[config.mk]
export PLATFORM = ihp-sg13g2
export DESIGN_NAME = instr_fetch
export DESIGN_NICKNAME = d
export VERILOG_FILES = /design/src/rtl/instr_fetch.sv
export SDC_FILE = /design/constraint.sdc
export NUM_CORES = 1
export LEC_CHECK = 0
export ABC_AREA = 1
export BUFFER_PORTS_ARGS = -buffer_cell sg13g2_buf_2
export CORE_MARGIN = 22
export CORE_UTILIZATION = 40
export CTS_CLUSTER_SIZE = 6
export DETAILED_ROUTE_END_ITERATION = 16
export PLACE_DENSITY = 0.65
export SYNTH_ARGS = -nofsm -noshare
export SYNTH_HDL_FRONTEND = slang
export SYNTH_SLANG_ARGS = --single-unit
[constraint.sdc]
create_clock -name clk -period 2.9 [get_ports clk]
set_clock_uncertainty 0.2 [all_clocks]
set_input_delay 0.58 -clock clk [delete_from_list [all_inputs] [get_ports clk]]
set_output_delay 0.58 -clock clk [all_outputs]
set_load 0.01 [all_outputs]
[src/rtl/instr_fetch.sv]
// Instruction fetch stage: samples nextPC, runs a req/ack transaction to
// instruction memory and holds the fetched word for decode until released.
module instr_fetch #(
    parameter logic [31:0] RESET_PC = 32'd0,
    parameter int          MAX_WAIT = 15
) (
    input  logic        clk,
    input  logic        rst,
    input  logic [31:0] nextPC,
    input  logic        stall,
    output logic        imem_req,
    output logic [31:0] imem_addr,
    input  logic        imem_ack,
    input  logic [31:0] imem_rdata,
    output logic [31:0] instr,
    output logic [31:0] instr_pc,
    output logic [31:0] PC_plus_four,
    output logic        instr_valid,
    output logic        misaligned,
    output logic        timeout
);

    localparam logic [1:0] S_IDLE = 2'd0;
    localparam logic [1:0] S_REQ  = 2'd1;
    localparam logic [1:0] S_HOLD = 2'd2;
    localparam logic [1:0] S_ERR  = 2'd3;

    localparam logic [7:0] MAX_W = 8'(MAX_WAIT);

    logic [1:0] state;
    logic [7:0] wait_cnt;

    always_ff @(posedge clk) begin
        if (rst) begin
            state        <= S_IDLE;
            imem_req     <= 1'b0;
            imem_addr    <= 32'h0;
            instr        <= 32'h0;
            instr_valid  <= 1'b0;
            instr_pc     <= RESET_PC;
            PC_plus_four <= RESET_PC + 32'd4;
            misaligned   <= 1'b0;
            timeout      <= 1'b0;
            wait_cnt     <= 8'd0;
        end else begin
            case (state)
                S_IDLE: begin
                    if (nextPC[1:0] != 2'b00) begin
                        misaligned <= 1'b1;
                        state      <= S_ERR;
                    end else begin
                        imem_addr <= nextPC;
                        imem_req  <= 1'b1;
                        wait_cnt  <= 8'd0;
                        state     <= S_REQ;
                    end
                end
                S_REQ: begin
                    // A late ack in the final window cycle still wins over timeout.
                    if (imem_ack) begin
                        instr        <= imem_rdata;
                        instr_pc     <= imem_addr;
                        PC_plus_four <= imem_addr + 32'd4;
                        instr_valid  <= 1'b1;
                        imem_req     <= 1'b0;
                        state        <= S_HOLD;
                    end else if (wait_cnt == MAX_W) begin
                        timeout  <= 1'b1;
                        imem_req <= 1'b0;
                        state    <= S_ERR;
                    end else begin
                        wait_cnt <= wait_cnt + 8'd1;
                    end
                end
                S_HOLD: begin
                    if (!stall) begin
                        instr_valid <= 1'b0;
                        state       <= S_IDLE;
                    end
                end
                S_ERR: begin
                    imem_req    <= 1'b0;
                    instr_valid <= 1'b0;
                end
                default: state <= S_IDLE;
            endcase
        end
    end

endmodule

== After elaboration in Yosys (flattened, before gate mapping) ==
Cells that the tools add are included.
Word-level totals
  bits in latches: 0
  RAM bits: 0
  memory bits (read-only): 0
  output and inout port bits: 132
  bits in registers: 142
  memories kept: 0
  logic and storage cells: 54
Operators by class
  magnitude comparators: 0
  multiply operators: 0
  reductions and logical operators: 14
  bitwise logic cells: 2
  shift-type cells: 0
  divide/modulo/power cells: 0
  multiplexer cells: 16
  equal/unequal tests: 10
  $add $sub $neg: 2
Operators with widths (count)
  $add A32 B3 Y32 const B: 1
  $mux W8: 3
  $pmux W8 S2: 1
  $reduce_and A3 Y1: 4
  $ne A2 B2 Y1 const B: 5
  $reduce_bool A3 Y1: 3
  $add A8 B1 Y8 const B: 1
  $eq A8 B4 Y1 const B: 1
  $mux W2: 4
  $pmux W1 S3: 2
  $pmux W2 S3: 1
  $reduce_and A2 Y1: 3
  $mux W1: 5
  $eq A2 B2 Y1 const B: 2
  $reduce_and A4 Y1: 1
  $reduce_bool A2 Y1: 2
  $ne A3 B3 Y1 const B: 1
  $eq A2 B1 Y1 const B: 1
  $logic_not A2 Y1: 1
  $not A1 Y1: 2

== Depth between registers and ports, before layout ==
Gate-level depths: netlist of run 1.
  word-level depth: 4
  mapped depth: 14
  gate-level depth less buffers: 14

== Least setup slack after synthesis of run 1 ==
No wires, ideal clock.
  kind: register to register
  from: register imem_addr[3]
  to: register PC_plus_four[30]
  path buffers: 0
  setup time: 0.118 ns
  arrival: 2.371 ns
  path slack: 0.211 ns
  stages on the path, launching flop included: 15
  period minus slack after synthesis: 2.689 ns
  cells stage by stage: dfrbpq_1 -> nand3_1 -> nor3_2 -> nand4_1 -> nor3_2 -> nand4_1 -> nor3_2 -> nand4_1 -> nor3_2 -> nand4_1 -> nor3_2 -> nand3_1 -> nand2_1 -> nor2b_2 -> nor2b_1
Between the ends
  longest elaborated chain between the ends: 1
Ends and longest elaborated chain
  start: declaration: line 12  | output logic [31:0] imem_addr,
  start signal: assignment: line 52  | imem_addr <= nextPC;
  $add A32 B3 Y32: line 63  | PC_plus_four <= imem_addr + 32'd4;
  end signal: assignment: line 41  | PC_plus_four <= RESET_PC + 32'd4;
  end signal: assignment: line 63
  end: declaration: line 17  | output logic [31:0] PC_plus_four,
Every way passes these cells.
A chain may end at the register's enable or synchronous reset.

== Final worst setup path of run 1 ==
Same ends and word-level chain as after synthesis.

==> metrics.md, run 1 <==
| Metric | Value |
|---|---|
| Status | finished, violations left |
| Failing checks | fanout limit |
| Top Usage Layer GRT | Metal2 |
| Vias in the first global route | 5,645 |
| Total power | between 5 and 6 mW |
| Initial Util | between 40% and 50% |
| Hold Path Origin | timeout |
| # Taps | 0 |
| Unique cell type count in the Yosys netlist | 19 |
| Worst R2R Start | imem_addr[3] |
| Die Ht | 211 um |
| Initial antenna violation count | 0 |
| Largest net degree at the start of global routing | 17 |
| Final setup vio count | 0 |
| Yosys top cell area share | 61.8% |
| Max-fanout violation count | 1 |
| CTS Sinks | 140 |
| Metal4 WL post-DR | 499 um |
| Area leader, netlist | dfrbpq_1 |
| Resized Gates After CTS | 0 |
| Share of layout cells above drive strength 1 | 24.4% |
| # rows | 43 |
| Fmax | 367 MHz |
| 1st-iter DRT viols | 197 |
| Root buffer cell | buf_8 |
| Detail Route Antenna Nets | 0 |
| TNS Setup | 0 ns |
| Cells after DPL | ~1k |
| CTS Buffer Depth | 3 |
| CP Data Required Time | 2.95 ns |
| Grt ovf | 0 |
| CTS tree | built |
| Final hold violations | 0 |
| Fillers | 1,476 |
| CP Max Fanout | 6 |
| Max Cap Viol | 0 |
| Metal4 usage | 0% |
| Leakage | 800 nW |
| Sequential share of the synthesized area | 61.8% |
| Metal3 wire len | around 12,000 um |
| Die Area | 44,300 sq um |
| CTS buffer count | 49 |
| Drt pass-1 iters | 4 |
| Vias after detailed routing | 5,381 |
| N_diodes | 0 |
| # DRC | 0 |
| Post-layout net count | 1,128 |
| Fin. max-slew vios | 0 |
| Vias/cell | 5.03 |
| Non-Filler Instances | 1,070 |
| Die X | between 200 and 250 um |
| Core Region | between 20,000 and 30,000 sq um |
| H-tree depth | 5 |
| Crit. End Element | register |
| Synth-to-layout area growth | 41.4% |
| GR Util Metal2 | around 18% |
| WL/cell | 24.1 um |
| Reg clk slew, reported paths | 0.03 ns |
| Worst Setup SP | imem_addr[3] |
| Maximum VDD drop | 9.39 mV |
| Pwr Density | 355 nW/um^2 |
| Metal2 wire length | around 13,000 um |
| Worst skew pair latency | 0.37 ns |
| Setup crit start kind | register |
| Post-route minimum period | 2.72 ns |
| Critical path class | register to register |
| Final GP Congestion | 0.581 |
| Min-Delay Path Class | register to register |
| Gr usage total | 7.74% |
| Arrival @ worst endpoint | about 2.8 ns |
| Period Utilization, post-route | 93.9% |
| Top cells by area, synth | dfrbpq_1 62%, o21ai_1 11%, a21oi_1 10% |
| DP HPWL | 20,400 um |
| PortBufs | 199 |
| Mapped Cells | 644 |
| Post-Route WL | 25,700 um |
| Worst-margin pin slew | 0.298 ns |
| Slew headroom | 88.1% |
| Yosys reg bits | 140 |
| Avg Cell Area, Syn | ~17 sq um |
| First-pass GRT wire length | 38,900 um |
| Final hold slack | 0.0863 ns |
| Yosys warnings | 1 |
| Io pins | 200 |
| Metal3 Use GR | a little over an eighth |
| Area of the mapped netlist | 11,100 sq um |
==> final cells by class <==
type                    instances  area [sq um]  share of cell area (%)
inverters                      81           441                    2.81
clock inverters                12          65.3                   0.416
repair buffers                270          2330                    14.9
tie cells                     140          1020                    6.48
flip-flops and latches        140          6860                    43.7
multi-input cells             378          3470                    22.1
clock buffers                  49          1500                    9.59
==> per-stage QoR <==
stage | setup WS [ns] | area, sq um | util (%)
finish | 0.177 | 15700 | 58.1
global route | -0.0554 | 15700 | 58.1
CTS | 0.0988 | 15600 | 57.9
detailed placement | -0.110 | 14100 | 52.1
global placement | 0.0247 | 14100 | 52.1
floorplan | 0.211 | 12100 | -
==> flip-flops by register name, indices dropped and copies added (netlist names) <==
register,flops
PC_plus_four,30
imem_addr,32
imem_req,1
instr,32
instr_pc,32
instr_valid,1
misaligned,1
state,2
timeout,1
wait_cnt,8
==> kinds of logic after synthesis <==
group | count (synthesis) | synth area share [%]
flops | 140 | 61.8
other cells | 1 | 0.0654
buf+inv | 125 | 6.85
simple gates | 101 | 7.82
xor+xnor | 16 | 2.09
compound gates | 261 | 21.3
==> critical path: stages (launching register included) <==
cell,delay (ns)
dfrbpq_1,0.21
nand3_1,0.13
nor3_2,0.16
nand4_1,0.16
buf_2,0.11
nor3_2,0.14
nand4_1,0.21
nor3_2,0.17
nand4_1,0.22
nor3_2,0.16
nand4_1,0.14
buf_2,0.11
nor3_2,0.10
buf_2,0.13
nand3_1,0.10
nand2_1,0.05
nor2b_2,0.10
nor2b_1,0.03
==> synthesized netlist by cell type <==
| cell type | instances |
|---|---|
| inv_1 | 81 |
| nor2b_1 | 9 |
| tiehi | 1 |
| nor3_1 | 10 |
| nor2b_2 | 1 |
| nor3_2 | 5 |
| o21ai_1 | 133 |
| nand3_1 | 4 |
| xnor2_1 | 16 |
| buf_1 | 44 |
| nand3b_1 | 1 |
| nor2_1 | 28 |
| nand2b_1 | 5 |
| nand4_1 | 6 |
| nand2_1 | 30 |
| nor4_1 | 1 |
| and2_1 | 1 |
| a21oi_1 | 128 |
| dfrbpq_1 | 140 |
==> worst paths after layout <==
check                           cells after the start  slack [ns]          endpoint
worst max register to register                     17        0.18  PC_plus_four[30]
worst min register to register                      2        0.09           timeout
worst min-delay path                                2        0.09           timeout
worst max-delay path                               17        0.18  PC_plus_four[30]
==> cell usage in the layout (no fill, tap or decap), drive strengths merged <==
cell type and count:
a21oi 128, and2 1, buf 319, dfrbpq 140, inv 93, nand2 30
nand2b 5, nand3 4, nand3b 1, nand4 6, nor2 28, nor2b 10
nor3 15, nor4 1, o21ai 133, tiehi 140, xnor2 16
==> what timing repair did <==
item                       in CTS  in global routing
hold buffers                    0                  0
setup endpoints to repair       3                  5
pin swaps                       2                  3
setup buffers                   2                  6
==> report_power, final <==
group / total (mW) / switching [mW] / internal (mW)
clock network: 2.34 / 0.695 / 1.65
registers: 2.84 / 0.0526 / 2.78
logic: 0.387 / 0.234 / 0.153
==> routing by layer <==
layer / vias up / share of wire, %
Metal4: 0 / 1.9
Metal1: 2968 / -
Metal3: 59 / 47
Metal5: - / 0
Metal2: 2354 / 51
Note: power is estimated with default switching activity, not from simulation.
==> run 2, diff against run 1 <==
==> constraint.sdc (replaced) <==
create_clock -name clk -period 2.8 [get_ports clk]
set_clock_uncertainty 0.2 [all_clocks]
set_input_delay 0.56 -clock clk [delete_from_list [all_inputs] [get_ports clk]]
set_output_delay 0.56 -clock clk [all_outputs]
set_load 0.01 [all_outputs]
==> run 2 against run 1 <==
The flow still finishes with violations (fanout limit); non-clock buffer count rose by 8; power rose by 3.4%; sequential power rose by 4%; first-iteration DRC count rose by 29%; via count rose by 0.89%; cell area rose by 0.39%; maximum frequency rose by 2.5%; global-route usage barely moved; critical path type unchanged; largest cell class unchanged; highest routed layer unchanged.
==> metrics.md, run 2 (synthesis gave the netlist of run 1 again) <==
| Metric | Value |
|---|---|
| Final setup vio count | 0 (unchanged) |
| First-pass GRT wire length | 39,100 um (+0.46%) |
| Post-layout net count | 1,136 (+0.71%) |
| Vias after detailed routing | 5,429 (+0.89%) |
| CP peak stage delay | 0.22 ns (about the same) |
| Worst path most repeated cell | nor3_2 |
| Core Region | 27,000 sq um (unchanged) |
| CTS Buffer Depth | 3 (unchanged) |
| Fmax | 376 MHz (+2.5%) |
| Share of layout cells above drive strength 1 | 24.1% (-0.27 points) |
| Metal4 WL post-DR | 223 um (-55%) |
| Total power | 5.76 mW (+3.4%) |
| Period Utilization, post-route | 94.9% (+0.98 points) |
| Initial antenna violation count | 0 (unchanged) |
| Post-DP Area | 14,100 sq um (+0.22%) |
| Max Cap Viol | 0 (unchanged) |
| CP Data Required Time | 2.84 ns (-0.11 ns) |
| WL/cell | 23.9 um (-0.65%) |
| Drt pass-1 iters | 4 (unchanged) |
| 1st-iter DRT viols | 255 (+29%) |
| N_diodes | 0 (unchanged) |
| R2R cell count | 16 (-1) |
| Min-Delay Path Class | register to register |
| Setup crit start kind | register |
| Commonest non-fill, non-tap cells in the layout | 201 x buf_2, 140 x tiehi, 137 x dfrbpq_1 |
| Pwr Density | 366 nW/um^2 (+3.0%) |
| Arrival @ worst endpoint | 2.70 ns (-0.08 ns) |
| Die X | 211 um (unchanged) |
| Critical Path Stages | 16 (-1) |
| PortBufs | 199 (unchanged) |
| Buffers & Inverters on Critical Path | 2 (-1) |
| Post-Layout Inst Area | 15,700 sq um (+0.39%) |
| Worst-margin pin slew | 0.325 ns (+0.0269 ns) |
| Final GP Congestion | 0.585 (+0.62%) |
| CTS buffer count | 49 (unchanged) |
| CP cell instances | nand3_1 -> nor3_2 -> nand4_1 -> buf_2 -> nor3_2 -> nand4_1 -> nor3_2 -> nand4_1 -> nor3_2 -> nand4_1 -> nor3_2 -> buf_1 -> nand2_1 -> nand2_1 -> nand2_1 -> a21oi_1 |
| Dpl ws | -0.0537 ns (+0.0561 ns) |
| Leakage | 803 nW (+0.32%) |
| Final worst slack | 0.144 ns (-0.0335 ns) |
| CTS Sinks | 140 (unchanged) |
| CP Max Fanout | 7 (+1) |
| Largest net degree at the start of global routing | 17 (unchanged) |
| Top flop regs | imem_addr: 32 flops, instr: 32 flops, instr_pc: 32 flops |
| Post-route minimum period | 2.66 ns (-0.0665 ns) |
| Vias in the first global route | 5,648 (+0.053%) |
| CTS tree | built |
| Initial Util | 41.1% (unchanged) |
| # rows | 43 (unchanged) |
| Vias/cell | 5.04 (+0.14%) |
| Metal2 wire length | 13,300 um (+1.9%) |
| Die Ht | 211 um (unchanged) |
| H-tree depth | 5 (unchanged) |
| Worst skew pair latency | 0.37 ns (about the same) |
| DP HPWL | 20,600 um (+0.82%) |
| Status | finished, violations left |
| Failing checks | fanout limit |
| Slew headroom | 87.0% (-1.1 points) |
| # Taps | 0 (unchanged) |
| Die Area | 44,300 sq um (unchanged) |
| Synth-to-layout area growth | 42.0% |
| Grt ovf | 0 (unchanged) |
| Detail Route Antenna Nets | 0 (unchanged) |
| Worst hold path depth | 2 (unchanged) |
| Crit. End Element | register |
| Reg clk slew, reported paths | 0.03 ns (about the same) |
| Max-fanout violation count | 1 (unchanged) |
| Fin. max-slew vios | 0 (unchanged) |
| RSZ-0062 raised after global routing | yes |
| Hold_buf cts | 0 (unchanged) |
| Gr usage total | 7.79% (+0.044 points) |
| Root buffer cell | buf_8 |
| Post-Route WL | 25,800 um (about the same) |
| CP top delay family | simple AND/OR/NAND/NOR gates |
| Commonest non-fill, non-tap cell in the layout | buf_2 |
| # DRC | 0 (unchanged) |
| Finished Core Util | 58.3% (+0.23 points) |
| Critical path class | register to register |
| Io pins | 200 (unchanged) |
| Slowest CP cell | nor3_2 |
| Maximum VDD drop | 10.1 mV (+7.2%) |
| Final hold slack | 0.0888 ns (+0.00248 ns) |
| Final hold violations | 0 (unchanged) |
| Metal3 wire len | 12,200 um (+0.43%) |
## run 2: path summary, 6_finish.rpt
check | start | end | slack (ns)
worst min-delay path | timeout | timeout | 0.09
worst max-delay path | imem_addr[4] | PC_plus_four[29] | 0.14
worst min register to register | timeout | timeout | 0.09
worst max register to register | imem_addr[4] | PC_plus_four[29] | 0.14
## run 2: cell type report
class | instances | area, sq um
inverters | 81 | 441
clock inverters | 12 | 65.3
repair buffers | 278 | 2390
fillers | 1468 | 11200
tie cells | 140 | 1020
flip-flops and latches | 140 | 6860
multi-input cells | 378 | 3470
clock buffers | 49 | 1500
## run 2: report_power, final
part	switching, mW	internal, mW
Clock	0.709	1.70
Combinational	0.245	0.159
Sequential	0.0540	2.89
Total	1.01	4.75
## run 2: metrics by stage
stage	instances	TNS (ns)
floorplan	783	0
global placement	1005	0
detailed placement	1005	-0.0985
CTS	1067	0
global route	1078	-0.114
finish	1078	0
## run 2: timing repair
action / 4_1_cts / 5_1_grt
gates resized for setup: 0 / 3
endpoints found under the setup margin: 2 / 5
setup buffers: 1 / 11
cloned: 0 / 0
pin swaps: 1 / 11
## run 2: metal layers
| layer | share of wire [%] | global-route usage, % | vias up |
|---|---|---|---|
| Metal5 | 0 | 0 | - |
| Metal4 | 0.87 | 0 | 0 |
| Metal3 | 47 | 13.3 | 50 |
| Metal2 | 52 | 18.4 | 2386 |
| Metal1 | - | - | 2993 |
## run 2: worst min-delay path: stages, from the launching register on
cell	delay, ns
dfrbpq_1	0.18
a21oi_1	0.05
nor2_1	0.03
==> run 3, diff against run 2 <==
==> constraint.sdc (replaced) <==
create_clock -name clk -period 2.8 [get_ports clk]
set_clock_uncertainty 0.2 [all_clocks]
set_input_delay 0.14 -clock clk [delete_from_list [all_inputs] [get_ports clk]]
set_output_delay 0.14 -clock clk [all_outputs]
set_load 0.01 [all_outputs]
==> run 3 against run 2 <==
Routed wire length increased by 4.8%; the flow still finishes with violations (fanout limit); critical path type unchanged; register-to-register slack better by 0.03 ns; maximum frequency is 1.2% higher; clock power is essentially flat; combinational power increased by 15%; worst setup slack improved by 0.032 ns; cell area up 6.8%; utilization rose by 4.0 points; via count rose by 4.5%; flip-flop and latch count did not move; global-route usage is 0.41 points higher.
==> metrics.md, run 3 (synthesis gave the netlist of run 1 again) <==
| Metric | Value |
|---|---|
| Status | finished, violations left |
| Failing checks | fanout limit |
| Commonest non-fill, non-tap cell in the layout | buf_2 |
| Crit. End Element | register |
| Min-Delay Path Class | register to register |
| Detail Route Antenna Nets | 0 (unchanged) |
| Worst path most repeated cell | nor3_2 |
| Maximum VDD drop | 3.92 mV (-61%) |
| PortBufs | 199 (unchanged) |
| Resized Gates After CTS | 0 (unchanged) |
| Buffers & Inverters on Critical Path | 3 (+1) |
| Pwr Density | 347 nW/um^2 (-5.2%) |
| CTS tree | built |
| Die X | 211 um (unchanged) |
| N_diodes | 0 (unchanged) |
| Worst-margin pin slew | 0.303 ns (-0.0216 ns) |
| Fin. max-slew vios | 0 (unchanged) |
| Max-fanout violation count | 1 (unchanged) |
| Final hold slack | 0.0917 ns (+0.00296 ns) |
| Gr usage total | 8.20% (+0.41 points) |
| Top flop regs | imem_addr: 32 flops, instr: 32 flops, instr_pc: 32 flops |
| Setup crit start kind | register |
| CP peak stage delay | 0.21 ns (about the same) |
| CP Max Fanout | 6 (-1) |
| Die Area | 44,300 sq um (unchanged) |
| First-pass GRT wire length | 41,500 um (+6.1%) |
| Total power | 5.83 mW (+1.3%) |
| Period Utilization, post-route | 93.7% (-1.1 points) |
| Worst hold path depth | 2 (unchanged) |
| Vias after detailed routing | 5,673 (+4.5%) |
| Arrival @ worst endpoint | 2.68 ns (-0.02 ns) |
| Share of layout cells above drive strength 1 | 22.9% (-1.3 points) |
| CP top delay family | simple AND/OR/NAND/NOR gates |
| # Taps | 0 (unchanged) |
| Slowest CP cell | dfrbpq_1 |
| Post-route minimum period | 2.62 ns (-0.0318 ns) |
| Vias in the first global route | 6,051 (+7.1%) |
| Max Cap Viol | 0 (unchanged) |
| CP cell instances | nand3_1 -> nor3_2 -> nand4_1 -> buf_2 -> nor3_2 -> nand4_1 -> nor3_2 -> nand4_1 -> buf_2 -> nor3_2 -> nand4_1 -> buf_2 -> nor3_2 -> nand3_1 -> nand2_1 -> nor2b_2 -> nor2b_1 |
| Commonest non-fill, non-tap cells in the layout | 206 x buf_2, 140 x dfrbpq_1, 140 x tiehi |
| Finished Core Util | 62.3% (+4.0 points) |
| Post-layout net count | 1,200 (+5.6%) |
| Core Region | 27,000 sq um (unchanged) |
| R2R cell count | 17 (+1) |
| Critical path class | register to register |
| Io pins | 200 (unchanged) |
| Root buffer cell | buf_8 |
| Die Ht | 211 um (unchanged) |
| Final setup vio count | 0 (unchanged) |
| Leakage | 756 nW (-5.8%) |
| Reg clk slew, reported paths | 0.03 ns (about the same) |
| CP Data Required Time | 2.86 ns (+0.02 ns) |
| WL/cell | 23.6 um (-1.0%) |
| Critical Path Stages | 17 (+1) |
| Initial Util | 41.1% (unchanged) |
| Final hold violations | 0 (unchanged) |
| CTS buffer count | 49 (unchanged) |
| Drt pass-1 iters | 4 (unchanged) |
| Grt ovf | 0 (unchanged) |
| DP HPWL | 20,400 um (-0.81%) |
| Initial antenna violation count | 0 (unchanged) |
| Fmax | 381 MHz (+1.2%) |
| Slew headroom | 87.9% (+0.86 points) |
| CTS Sinks | 140 (unchanged) |
| Final GP Congestion | 0.581 (-0.56%) |
| Vias/cell | 4.97 (-1.4%) |
| Synth-to-layout area growth | 51.7% |
| 1st-iter DRT viols | 267 (+4.7%) |
| # rows | 43 (unchanged) |
| # DRC | 0 (unchanged) |
| H-tree depth | 5 (unchanged) |
| Worst skew pair latency | 0.37 ns (about the same) |
| Post-Route WL | 27,000 um (+4.8%) |
| Largest net degree at the start of global routing | 17 (unchanged) |
| CTS Buffer Depth | 3 (unchanged) |
[run 3: changes by cell type in the layout (fill, tap and decap cells not counted), sizes merged]
cell,change
buf,-4
dlygate4sd3,+68
[run 3: stage by stage]
step	worst slack (ns)	setup TNS, ns	std cells	area, sq um
finish	0.175	0	1142	16800
global route	-0.0170	-0.0170	1142	16800
CTS	0.00684	0	1135	16800
detailed placement	-0.0740	-0.131	1004	14100
global placement	0.0526	0	1004	14100
floorplan	0.111	0	783	12100
[run 3: worst register-to-register path, delay by kind of cell (launching register included)]
family / cells / stage delay, ns
buffers and inverters: 3 / 0.34
DFF: 1 / 0.21
and+or+nand+nor: 14 / 1.79
[run 3: final cells by class]
class                           instances  area, sq um
Multi-Input combinational cell        378         3470
Inverter                               81          441
Timing Repair Buffer                  342         3470
Sequential cell                       140         6860
Tie cell                              140         1020
Clock inverter                         12         65.3
Fill cell                            1398        10200
Clock buffer                           49         1500
[run 3: per-layer routing]
layer   vias to the layer above  GRT usage (%)  routed length [um]
Metal5                        -              0                   0
Metal1                     3117              -                   -
Metal2                     2483           19.6               14200
Metal3                       73           13.7               12400
Metal4                        0         0.0998                 458
[run 3: where the power goes]
part           switching [mW]  internal (mW)
Clock                   0.725           1.70
Combinational           0.253          0.211
Sequential             0.0546           2.88
Total                    1.03           4.80
[run 3: final timing paths]
check / from / endpoint / slack [ns]
worst min-delay path: timeout / timeout / 0.09
worst max-delay path: imem_addr[3] / PC_plus_four[30] / 0.18
worst max register to register: imem_addr[3] / PC_plus_four[30] / 0.18
worst min register to register: timeout / timeout / 0.09
[run 3: what timing repair did]
action	in CTS	in global routing
setup buffers	2	7
hold buffers	68	0
pin swaps	3	6
endpoints found under the hold margin	71	0
setup endpoints to repair	4	5
